`src/rtl/glhf_uart_rx.sv`:
```
// 8N1 UART receiver with mid-bit sampling, a small output FIFO on a valid/ready port,
// and single-cycle framing/overrun error pulses.
module glhf_uart_rx #(
  parameter int CLKS_PER_BIT = 87,
  parameter int FIFO_DEPTH   = 4
) (
  input  logic       clk,
  input  logic       rst,
  input  logic       ena,
  input  logic       rx_in,
  output logic [7:0] m_data,
  output logic       m_valid,
  input  logic       m_ready,
  output logic       frame_err,
  output logic       overrun,
  output logic       busy
);

  localparam int CW = $clog2(CLKS_PER_BIT);
  localparam int AW = $clog2(FIFO_DEPTH);
  localparam int PW = AW + 1;
  localparam logic [CW-1:0] HALF_LOAD = CW'(CLKS_PER_BIT / 2 - 1);
  localparam logic [CW-1:0] FULL_LOAD = CW'(CLKS_PER_BIT - 1);

  typedef enum logic [2:0] {
    S_IDLE,
    S_START,
    S_DATA,
    S_STOP,
    S_BREAK
  } state_t;

  logic          rx_meta_q, rx_s_q, rx_prev_q;
  logic          fall;
  state_t        state_q, state_d;
  logic [CW-1:0] cnt_q, cnt_d;
  logic [2:0]    idx_q, idx_d;
  logic [7:0]    shift_q, shift_d;
  logic          frame_err_q, frame_err_d;
  logic          overrun_q, overrun_d;
  logic          push, pop, room, empty, full, tick;

  logic [7:0]    mem_q [FIFO_DEPTH];
  logic [PW-1:0] wr_ptr_q, rd_ptr_q;

  // Synchroniser and edge history preset high so reset never looks like a start edge.
  always_ff @(posedge clk) begin
    if (rst) begin
      rx_meta_q <= 1'b1;
      rx_s_q    <= 1'b1;
      rx_prev_q <= 1'b1;
    end else begin
      rx_meta_q <= rx_in;
      rx_s_q    <= rx_meta_q;
      rx_prev_q <= rx_s_q;
    end
  end

  assign fall = rx_prev_q & ~rx_s_q;
  assign tick = (cnt_q == '0);

  always_ff @(posedge clk) begin
    if (rst) begin
      state_q     <= S_IDLE;
      cnt_q       <= '0;
      idx_q       <= '0;
      shift_q     <= '0;
      frame_err_q <= 1'b0;
      overrun_q   <= 1'b0;
    end else begin
      state_q     <= state_d;
      cnt_q       <= cnt_d;
      idx_q       <= idx_d;
      shift_q     <= shift_d;
      frame_err_q <= frame_err_d;
      overrun_q   <= overrun_d;
    end
  end

  always_comb begin
    state_d     = state_q;
    cnt_d       = cnt_q;
    idx_d       = idx_q;
    shift_d     = shift_q;
    push        = 1'b0;
    frame_err_d = 1'b0;
    overrun_d   = 1'b0;
    case (state_q)
      S_IDLE: begin
        if (fall) begin
          state_d = S_START;
          cnt_d   = HALF_LOAD;
        end
      end
      S_START: begin
        if (!tick) begin
          cnt_d = cnt_q - CW'(1);
        end else if (!rx_s_q) begin
          state_d = S_DATA;
          idx_d   = 3'd0;
          cnt_d   = FULL_LOAD;
        end else begin
          state_d = S_IDLE;
        end
      end
      S_DATA: begin
        if (!tick) begin
          cnt_d = cnt_q - CW'(1);
        end else begin
          shift_d[idx_q] = rx_s_q;
          cnt_d          = FULL_LOAD;
          if (idx_q == 3'd7) state_d = S_STOP;
          else               idx_d   = idx_q + 3'd1;
        end
      end
      S_STOP: begin
        if (!tick) begin
          cnt_d = cnt_q - CW'(1);
        end else if (rx_s_q) begin
          state_d = S_IDLE;
          if (room) push      = 1'b1;
          else      overrun_d = 1'b1;
        end else begin
          state_d     = S_BREAK;
          frame_err_d = 1'b1;
        end
      end
      S_BREAK: begin
        if (rx_s_q) state_d = S_IDLE;
      end
      default: state_d = S_IDLE;
    endcase
    // Deselection abandons any partial frame; the FIFO side keeps running.
    if (!ena) begin
      state_d     = S_IDLE;
      push        = 1'b0;
      frame_err_d = 1'b0;
      overrun_d   = 1'b0;
    end
  end

  assign empty = (wr_ptr_q == rd_ptr_q);
  assign full  = (wr_ptr_q[AW-1:0] == rd_ptr_q[AW-1:0]) && (wr_ptr_q[PW-1] != rd_ptr_q[PW-1]);
  assign pop   = m_valid & m_ready;
  // A pop in the same cycle frees the head slot, so a full FIFO can still accept.
  assign room  = ~full | pop;

  always_ff @(posedge clk) begin
    if (rst) begin
      wr_ptr_q <= '0;
      rd_ptr_q <= '0;
    end else begin
      if (push) wr_ptr_q <= wr_ptr_q + PW'(1);
      if (pop)  rd_ptr_q <= rd_ptr_q + PW'(1);
    end
  end

  always_ff @(posedge clk) begin
    if (push) mem_q[wr_ptr_q[AW-1:0]] <= shift_q;
  end

  assign m_valid   = ~empty;
  assign m_data    = m_valid ? mem_q[rd_ptr_q[AW-1:0]] : 8'h00;
  assign frame_err = frame_err_q;
  assign overrun   = overrun_q;
  assign busy      = (state_q != S_IDLE);

endmodule

```
`config.mk`:
```
export PLATFORM = asap7
export DESIGN_NAME = glhf_uart_rx
export DESIGN_NICKNAME = d
export VERILOG_FILES = /design/src/rtl/glhf_uart_rx.sv
export SDC_FILE = /design/constraint.sdc
export NUM_CORES = 1
export LEC_CHECK = 0
export ABC_AREA = 1
export BUFFER_PORTS_ARGS = -buffer_cell BUFx4_ASAP7_75t_R
export CORE_MARGIN = 1
export CORE_UTILIZATION = 28
export CORNER = TC
export CTS_BUF_LIST = BUFx4_ASAP7_75t_R BUFx8_ASAP7_75t_R
export DETAILED_ROUTE_END_ITERATION = 12
export PLACE_DENSITY = 0.45
export SKIP_CTS_REPAIR_TIMING = 1
export SYNTH_ARGS = -nofsm -noshare
export SYNTH_HDL_FRONTEND = slang
export SYNTH_SLANG_ARGS = --single-unit
```
`constraint.sdc`:
```
# times in ps, capacitances in fF
create_clock -name clk -period 290 [get_ports clk]
set_input_delay 58 -clock clk [delete_from_list [all_inputs] [get_ports clk]]
set_output_delay 58 -clock clk [all_outputs]
set_load 5 [all_outputs]
```
==> impl_metrics.yaml, run 1 <==
synth:
  syn_area_per_cell_um2: 0.1270
  synth_area_um2: 63.37
  synth_cell_types: 27
  synth-seq-cells: 66
  synth_nets: 504
  synthFlopType: "DFFHQNx1"
  synth_top_cell_area_share: 0.3037
  yosys_warnings: 1
  yosysSeqAreaShare: 0.3037
  synthCells: 499
  synth.most_common_cell: "INVx1"
  synth_commonest_cells: "INVx1 (85), DFFHQNx1 (66), OAI21x1 (53)"
  ys_async_sr_fraction: 0
  synth.area.top_cells: "DFFHQNx1 (30%), NAND3x1 (11%), OAI21x1 (9.8%)"
  yosysTopAreaCell: "DFFHQNx1"
sta:
  rsz0062_at_grt: "true"
  period_share: 1.107
  tns_ps: -225.9
  slew_viol_final: 0
  fin_skew_ps: 3.838
  holdWs_ps: 16.64
  worst_pin_slew_ps: 87.71
  finalHoldViolations: 0
  setup_viol: 9
  fin_ws_ps: -30.97
  period_needed_ps: 321.0
  fmax_ghz: 3.116
  slew-limit-headroom: 0.7259
global_routing:
  grt_pass1_wl_mm: 1.849
  grt_max_degree: 24
  gr-max-usage-layer: "M2"
  use_m3: 0.09694
  grt_util_all_layers: 0.05059
  grt_overflow: 0
  use_m2: 0.1221
  grtUsagem4: 0.01466
  first_global_vias: 3791
hold_path:
  hold_class: "input pin to flip-flop"
  min_from: "rst"
  whs_endpoint: "idx_q[2]$_SDFFE_PP0P_"
  holdPathStages: 2
critical_path:
  r2r_slack_ps: 13
  critical_path_class: "flip-flop to output pin"
  critPathLaunchType: "flip-flop"
  worstReg2RegStart: "wr_ptr_q[1]$_SDFFE_PP0P_"
  path_max_fanout: 5
  arrival_ps: 263
  cp.required_ps: 232
  end_kind: "output pin"
  r2r-end: "mem_q[3][6]$_DFFE_PP_"
  worst-r2r-cell-count: 9
drt:
  first_pass_iters: 3
  wl_m4_um: 39
  vias: 3916
  wl_m2_um: 542
  wirelength_mm: 1.146
  drcViolationCount: 0
  m3_length_um: 546
  ant_nets: 0
  routedWlPerCell_um: 1.729
  drt_iter0_drc: 26
  vias_per_cell: 5.906
clocking:
  h-tree-depth: 3
  tritoncts: "built"
  root_buffer: "BUFx4"
  cts.sinks: 66
  cts_buffers: 9
  clk_latency_ps: 63
  clk_path_buf_depth: 2
  clkTransAtPathRegs_ps: 22
layout:
  regArea_um2: 19.25
  multi_input_area_um2: 38.29
  drive_gt1_frac: 0.3418
  nets: 553
  stdcell_count: 663
  n_fill_cell: 1033
  insertedDiodeCount: 0
  areaGrowthSynthToFinish_pct: 14.33
outcome:
  outcome: "finished with violations"
  failed_checks: "setup timing"
power_and_ir_drop:
  combPwrFrac: 0.109
  worst_ir_drop_vdd_uv: 1671
  power_leakage_uw: 0.07364
  p_int_uw: 370.1
  switching_share: 0.2735
  power_density_nw_per_um2: 7033
  seqPwrFrac: 0.535
  p_sw_uw: 139.4
  clkPwrFrac: 0.356
floorplanning:
  start_util: 0.2842
  coreArea_um2: 222.9
  dieArea_um2: 290.5
  fp-row-count: 55
  die_h_um: 17.04
  io-pin-count: 17
  die_w_um: 17.04
place:
  dp.cells: 636
  gp_congestion: 0.5291
  io_buffers: 16
  hpwlAfterDp_um: 869.3
flow_run:
  max_cap_violations: 0
[through the flow]
step	util	worst slack [ps]	power [µW]	instance area [µm²]
floorplan	-	9.316	327.4	63.36
global placement	0.3102	0.1793	336.2	69.15
detailed placement	0.3102	-1.903	336.3	69.15
CTS	0.3171	-77.76	512.1	70.70
global route	0.3250	-44.97	526.7	72.45
finish	0.3250	-30.97	509.5	72.45
[power by group through the flow]
| stage | clock network, µW | logic (µW) | registers, µW |
|---|---|---|---|
| global route | 196 | 58.6 | 272 |
| CTS | 187 | 52.6 | 272 |
| finish | 182 | 55.5 | 272 |
| global placement | 0 | 52.3 | 284 |
| detailed placement | 0 | 52.4 | 284 |
| floorplan | 0 | 43.6 | 284 |
[area by class of cell]
| class | count | area share |
|---|---|---|
| timing repair buffer | 58 | 0.08392 |
| clock inverter | 5 | 0.004830 |
| multi-input combinational | 322 | 0.5285 |
| tap | 110 | 0.04427 |
| clock buffer | 11 | 0.01650 |
| sequential | 66 | 0.2656 |
| inverter | 91 | 0.05635 |
[how the worst max path moves through the flow]
stage	end	cells after the start	startpoint
after floorplan	m_data[0]	6	wr_ptr_q[0]$_SDFFE_PP0P_
after global placement	m_data[2]	5	wr_ptr_q[1]$_SDFFE_PP0P_
after detailed placement	m_data[2]	5	wr_ptr_q[1]$_SDFFE_PP0P_
after CTS	m_data[2]	5	wr_ptr_q[1]$_SDFFE_PP0P_
after global routing	m_data[2]	5	wr_ptr_q[0]$_SDFFE_PP0P_
final	m_data[2]	5	wr_ptr_q[1]$_SDFFE_PP0P_
[routing by layer]
layer / part of all wire / up-vias
M3: 0.48 / 78
M7: 0 / -
M2: 0.47 / 2129
M5: 0.015 / 0
M6: 0 / 0
M1: - / 1693
M4: 0.034 / 16
[cell families after synthesis]
group                  share of synthesized area
buffers and inverters                    0.09802
XOR/XNOR                                 0.03037
flip-flops                                0.3037
AND/OR/NAND/NOR                           0.3295
AO/OA/AOI/OAI                             0.2384
[registers in the layout, summed over array words and instances, names as in the netlist, named ones only]
name,flops
state_q,3
frame_err,1
rx_meta_q,1
wr_ptr_q,3
cnt_q,7
rx_prev_q,1
rx_s_q,1
overrun,1
shift_q,8
idx_q,3
mem_q,32
rd_ptr_q,3
[layout by cell type (no fill, tap or decap), types with 9 or more instances in the layout]
cell,count
BUFx4,17
DFFHQNx1,66
NAND2x2,34
AOI21x1,32
NOR2x1,19
OA21x2,42
NAND3x1,43
BUFx6f,13
XOR2x2,9
INVx1,84
NAND2x1,41
INVx2,9
BUFx3,36
NOR2x2,10
OAI21x1,53
AO21x1,9
[critical path, cell delays in order (launching register included)]
cell	delay [ps]
DFFHQNx1	64
XOR2x2	43
NOR2x2	18
NAND2x2	25
OA21x2	28
BUFx6f	19
Power figures use the tool's default switching activity.
==> run 2, diff against run 1 <==
CELL_PAD_IN_SITES_DETAIL_PLACEMENT = 1   (was default)
CELL_PAD_IN_SITES_GLOBAL_PLACEMENT = 1   (was default)
PLACE_DENSITY = 0.52   (was 0.45)
==> run 2 against run 1 <==
  * The run still ends with setup timing unresolved
  * Critical path depth unchanged
  * Sequential share of layout area increased by 0.10 points
  * First-iteration DRC count increased by 38%
  * Clock skew increased by 0.38 ps
  * Clock power about the same
  * Wire length increased by 14%
  * Worst setup slack improved by 3.4 ps
  * Global-route usage increased by 0.65 points
  * Final area decreased by 0.30%
  * Total power decreased by 1.1%
  * Fmax increased by 1.1%
  * Non-clock buffer count decreased by 4
  * Critical endpoint is now m_data[5]
  * Largest cell class unchanged
==> impl_metrics.yaml, run 2 (synthesis gave the netlist of run 1 again) <==
layout:
  stdcell_count: 659
  final_common_cell: "INVx1"
  areaGrowthSynthToFinish_pct: 13.99
  insertedDiodeCount: 0
  drive_gt1_frac: 0.3406
  largest_register_ffs: 32
  layout_common_cells: "INVx1 (83), DFFHQNx1 (65), OAI21x1 (53), NAND3x1 (43), OA21x2 (42)"
  nets: 549
clocking:
  root_buffer: "BUFx4"
  clk_path_buf_depth: 2
  clkTransAtPathRegs_ps: 24
  tritoncts: "built"
  h-tree-depth: 3
  cts_buffers: 9
  cts.sinks: 66
  clk_latency_ps: 64
floorplanning:
  fp-row-count: 55
  die_w_um: 17.04
  coreArea_um2: 222.9
  start_util: 0.2842
  io-pin-count: 17
  die_h_um: 17.04
  dieArea_um2: 290.5
place:
  io_buffers: 16
  hpwlAfterDp_um: 977.2
  gp_congestion: 0.5408
  dp.cells: 637
critical_path:
  worstReg2RegStart: "state_q[0]$_SDFFE_PP0P_"
  max_stage_delay_ps: 59
  r2r-end: "mem_q[0][5]$_DFFE_PP_"
  r2r_slack_ps: 16
  critPathSlowestCell: "DFFHQNx1"
  path_max_fanout: 5
  end_kind: "output pin"
  critPathLaunchType: "flip-flop"
  crit_family: "flip-flops"
  crit_chain: "XOR2x2 > NOR2x2 > NAND2x2 > OA21x2 > BUFx6f"
  critical_path_class: "flip-flop to output pin"
  arrival_ps: 260
  worst-r2r-cell-count: 8
  crit_buf_inv: 1
  cp.required_ps: 232
drt:
  ant_nets: 0
  vias: 4034
  wirelength_mm: 1.304
  first_pass_iters: 3
  wl_m2_um: 573
  drt_iter0_drc: 36
  vias_per_cell: 6.121
  wl_m4_um: 49
  drcViolationCount: 0
  m3_length_um: 659
  routedWlPerCell_um: 1.979
global_routing:
  grt_overflow: 0
  grt_max_degree: 24
  grt_pass1_wl_mm: 2.065
  grt_util_all_layers: 0.05713
  first_global_vias: 4116
sta:
  rsz0062_at_grt: "true"
  holdWs_ps: 21.04
  finalHoldViolations: 0
  fmax_ghz: 3.149
  worst_pin_slew_ps: 72.92
  fin_skew_ps: 4.221
  period_needed_ps: 317.6
  period_share: 1.095
  fin_ws_ps: -27.56
  slew_viol_final: 0
  setup_viol: 9
  slew-limit-headroom: 0.7721
flow_run:
  max_cap_violations: 0
hold_path:
  min_from: "rx_in"
  hold_class: "input pin to flip-flop"
  whs_endpoint: "rx_meta_q$_SDFF_PP1_"
  holdPathStages: 2
power_and_ir_drop:
  power_leakage_uw: 0.07365
  power_density_nw_per_um2: 6974
  worst_ir_drop_vdd_uv: 1578
outcome:
  failed_checks: "setup timing"
  outcome: "finished with violations"
-- run 2: area by class of cell --
type	instances	area (µm²)
clock buffer	9	0.9185
clock inverter	7	0.5395
fill	1224	150.7
inverter	91	4.097
multi-input combinational	322	38.29
sequential	66	19.26
tap	110	3.208
timing repair buffer	54	5.919
-- run 2: worst max-delay path by stage --
stage,to,cells after the start,from
finish,m_data[5],5,wr_ptr_q[0]$_SDFFE_PP0P_
global route,m_data[5],5,rd_ptr_q[0]$_SDFFE_PP0P_
CTS,m_data[5],5,wr_ptr_q[0]$_SDFFE_PP0P_
detailed placement,flip-flop,8,wr_ptr_q[0]$_SDFFE_PP0P_
global placement,m_data[0],5,wr_ptr_q[1]$_SDFFE_PP0P_
floorplan,m_data[0],6,wr_ptr_q[0]$_SDFFE_PP0P_
-- run 2: where the power goes --
group,internal [µW],switching (µW)
registers,270,2.30
clock network,65.8,114
logic,17.6,34.3
total,353,150
-- run 2: per-layer routing --
metal  global-route usage  part of all wire  vias up
M6                      0                 0        0
M1                      -                 -     1685
M5                0.01390             0.016        0
M4                0.01534             0.038       18
M7                      0                 0        -
M2                 0.1337              0.44     2267
M3                 0.1148              0.51       64
-- run 2: through the flow --
| stage | setup TNS, ps | setup slack, ps | area, µm² | util | power (µW) |
|---|---|---|---|---|---|
| 2_1_floorplan | 0 | 9.316 | 63.36 | - | 327.4 |
| 3_3_place_gp | 0 | 17.15 | 69.24 | 0.3106 | 335.7 |
| 3_5_place_dp | 0 | 12.31 | 69.24 | 0.3106 | 336.2 |
| 4_1_cts | -538.5 | -61.20 | 70.70 | 0.3171 | 507.1 |
| 5_1_grt | -308.4 | -39.08 | 72.23 | 0.3240 | 518.1 |
| 6_report | -216.4 | -27.56 | 72.23 | 0.3240 | 503.7 |
==> run 3, diff against run 2 <==
GPL_TIMING_DRIVEN = 0   (was default)
RECOVER_POWER = 50   (was default)
==> run 3 against run 2 <==
  * The run still ends with setup timing unresolved
  * Global-route usage down 0.078 points
  * Register-to-register slack worse by 9 ps
  * Clock power is 3% higher
  * Fmax down 6.1%
  * Sequential share of layout area is 0.30 points lower
==> impl_metrics.yaml, run 3 (synthesis gave the netlist of run 1 again) <==
layout:
  final_common_cell: "INVx1"
  drive_gt1_frac: 0.3471
  layout_common_cells: "INVx1 (83), DFFHQNx1 (64), OAI21x1 (53), NAND2x1 (43), NAND3x1 (43)"
  nets: 559
  final_area_um2: 73.10
  n_fill_cell: 1253
  regArea_um2: 19.27
  insertedDiodeCount: 0
  largest_register_ffs: 32
  areaGrowthSynthToFinish_pct: 15.37
  multi_input_area_um2: 38.02
hold_path:
  hold_class: "input pin to flip-flop"
  holdPathStages: 2
  whs_endpoint: "cnt_q[1]$_SDFFE_PP0P_"
  min_from: "rst"
place:
  hpwlAfterDp_um: 959.3
  io_buffers: 15
  dpl-instance-area_um2: 68.10
  gp_congestion: 0.5342
global_routing:
  grt_overflow: 0
  grt_max_degree: 11
  grt_util_all_layers: 0.05635
  first_global_vias: 3897
  grt_pass1_wl_mm: 2.017
sta:
  setup_viol: 9
  tns_ps: -397.2
  rsz0062_at_grt: "true"
  slew-limit-headroom: 0.7276
  holdWs_ps: 12.96
  fin_ws_ps: -48.26
  slew_viol_final: 0
  fin_skew_ps: 4.163
  finalHoldViolations: 0
  period_share: 1.166
  fmax_ghz: 2.956
  worst_pin_slew_ps: 87.18
  period_needed_ps: 338.3
critical_path:
  path_common_cell: "BUFx6f"
  end_kind: "output pin"
  r2r-end: "mem_q[1][5]$_DFFE_PP_"
  crit_chain: "BUFx6f > XOR2x2 > NOR2x2 > NAND2x2 > BUFx6f > OA21x2 > BUFx6f"
  max_stage_delay_ps: 54
  critPathSlowestCell: "DFFHQNx1"
  crit_family: "buffers and inverters"
  critical_path_class: "flip-flop to output pin"
  crit_buf_inv: 3
  r2r_slack_ps: 7
  path_max_fanout: 6
  critPathLaunchType: "flip-flop"
  arrival_ps: 280
  cp.required_ps: 232
  worst-r2r-cell-count: 8
  worstReg2RegStart: "cnt_q[1]$_SDFFE_PP0P_"
outcome:
  outcome: "finished with violations"
  failed_checks: "setup timing"
drt:
  ant_nets: 0
  m3_length_um: 658
  vias: 4022
  wl_m2_um: 582
  drt_iter0_drc: 30
  wl_m4_um: 41
  drcViolationCount: 0
  routedWlPerCell_um: 1.955
  wirelength_mm: 1.302
  vias_per_cell: 6.039
  first_pass_iters: 2
clocking:
  h-tree-depth: 3
  clk_latency_ps: 63
  root_buffer: "BUFx4"
  clk_path_buf_depth: 2
  cts_buffers: 9
  tritoncts: "built"
  clkTransAtPathRegs_ps: 22
  cts.sinks: 66
floorplanning:
  die_w_um: 17.04
  die_h_um: 17.04
  coreArea_um2: 222.9
  fp-row-count: 55
  start_util: 0.2842
  dieArea_um2: 290.5
  io-pin-count: 17
power_and_ir_drop:
  worst_ir_drop_vdd_uv: 1953
  power_leakage_uw: 0.07604
  power_density_nw_per_um2: 7016
flow_run:
  max_cap_violations: 0
==> run 3: area by class of cell <==
type / instances / share of cell area
multi-input cells: 321 / 0.5201
flip-flops and latches: 66 / 0.2637
repair buffers: 44 / 0.06163
inverters: 91 / 0.05624
well taps: 110 / 0.04388
plain buffers: 21 / 0.03430
clock buffers: 13 / 0.02014
==> run 3: worst max path at each step <==
stage	startpoint	depth (start not counted)	slack (ps)	to
detailed placement	flip-flop	7	-25	m_data[2]
floorplan	wr_ptr_q[0]$_SDFFE_PP0P_	6	9	m_data[0]
CTS	flip-flop	7	-95	m_data[2]
global route	wr_ptr_q[1]$_SDFFE_PP0P_	7	-60	m_data[7]
finish	rd_ptr_q[0]$_SDFFE_PP0P_	7	-48	m_data[7]
global placement	flip-flop	7	-23	m_data[1]
==> run 3: worst reg2reg max path: stages, from the launching register on <==
cell      delay [ps]
DFFHQNx1          63
NAND2x1           32
NOR2x2            31
NAND2x2           32
NOR2x2            18
NAND2x2           27
BUFx6f            34
OAI21x1           18
NAND2x2           15
==> run 3: through the flow <==
step	total power, µW	setup WS, ps	std cells	utilization
final	512.9	-48.26	666	0.3279
after global routing	529.3	-60.03	666	0.3279
after CTS	512.9	-95.43	637	0.3121
after detailed placement	334.4	-24.52	624	0.3055
after global placement	334.2	-23.43	624	0.3055
after floorplan	327.4	9.316	499	-
==> run 3: report_power, final <==
| part | switching, µW | total, µW | internal [µW] |
|---|---|---|---|
| registers | 1.96 | 273 | 271 |
| logic | 35.8 | 56.0 | 20.1 |
| clock network | 93.7 | 184 | 90.8 |
==> run 3: layer usage <==
layer	share of wire	track usage	vias up
M1	-	-	1701
M2	0.45	0.1296	2224
M3	0.51	0.1153	71
M4	0.031	0.01507	26
M5	0.015	0.01362	0
M6	0	0	0
M7	0	0	-
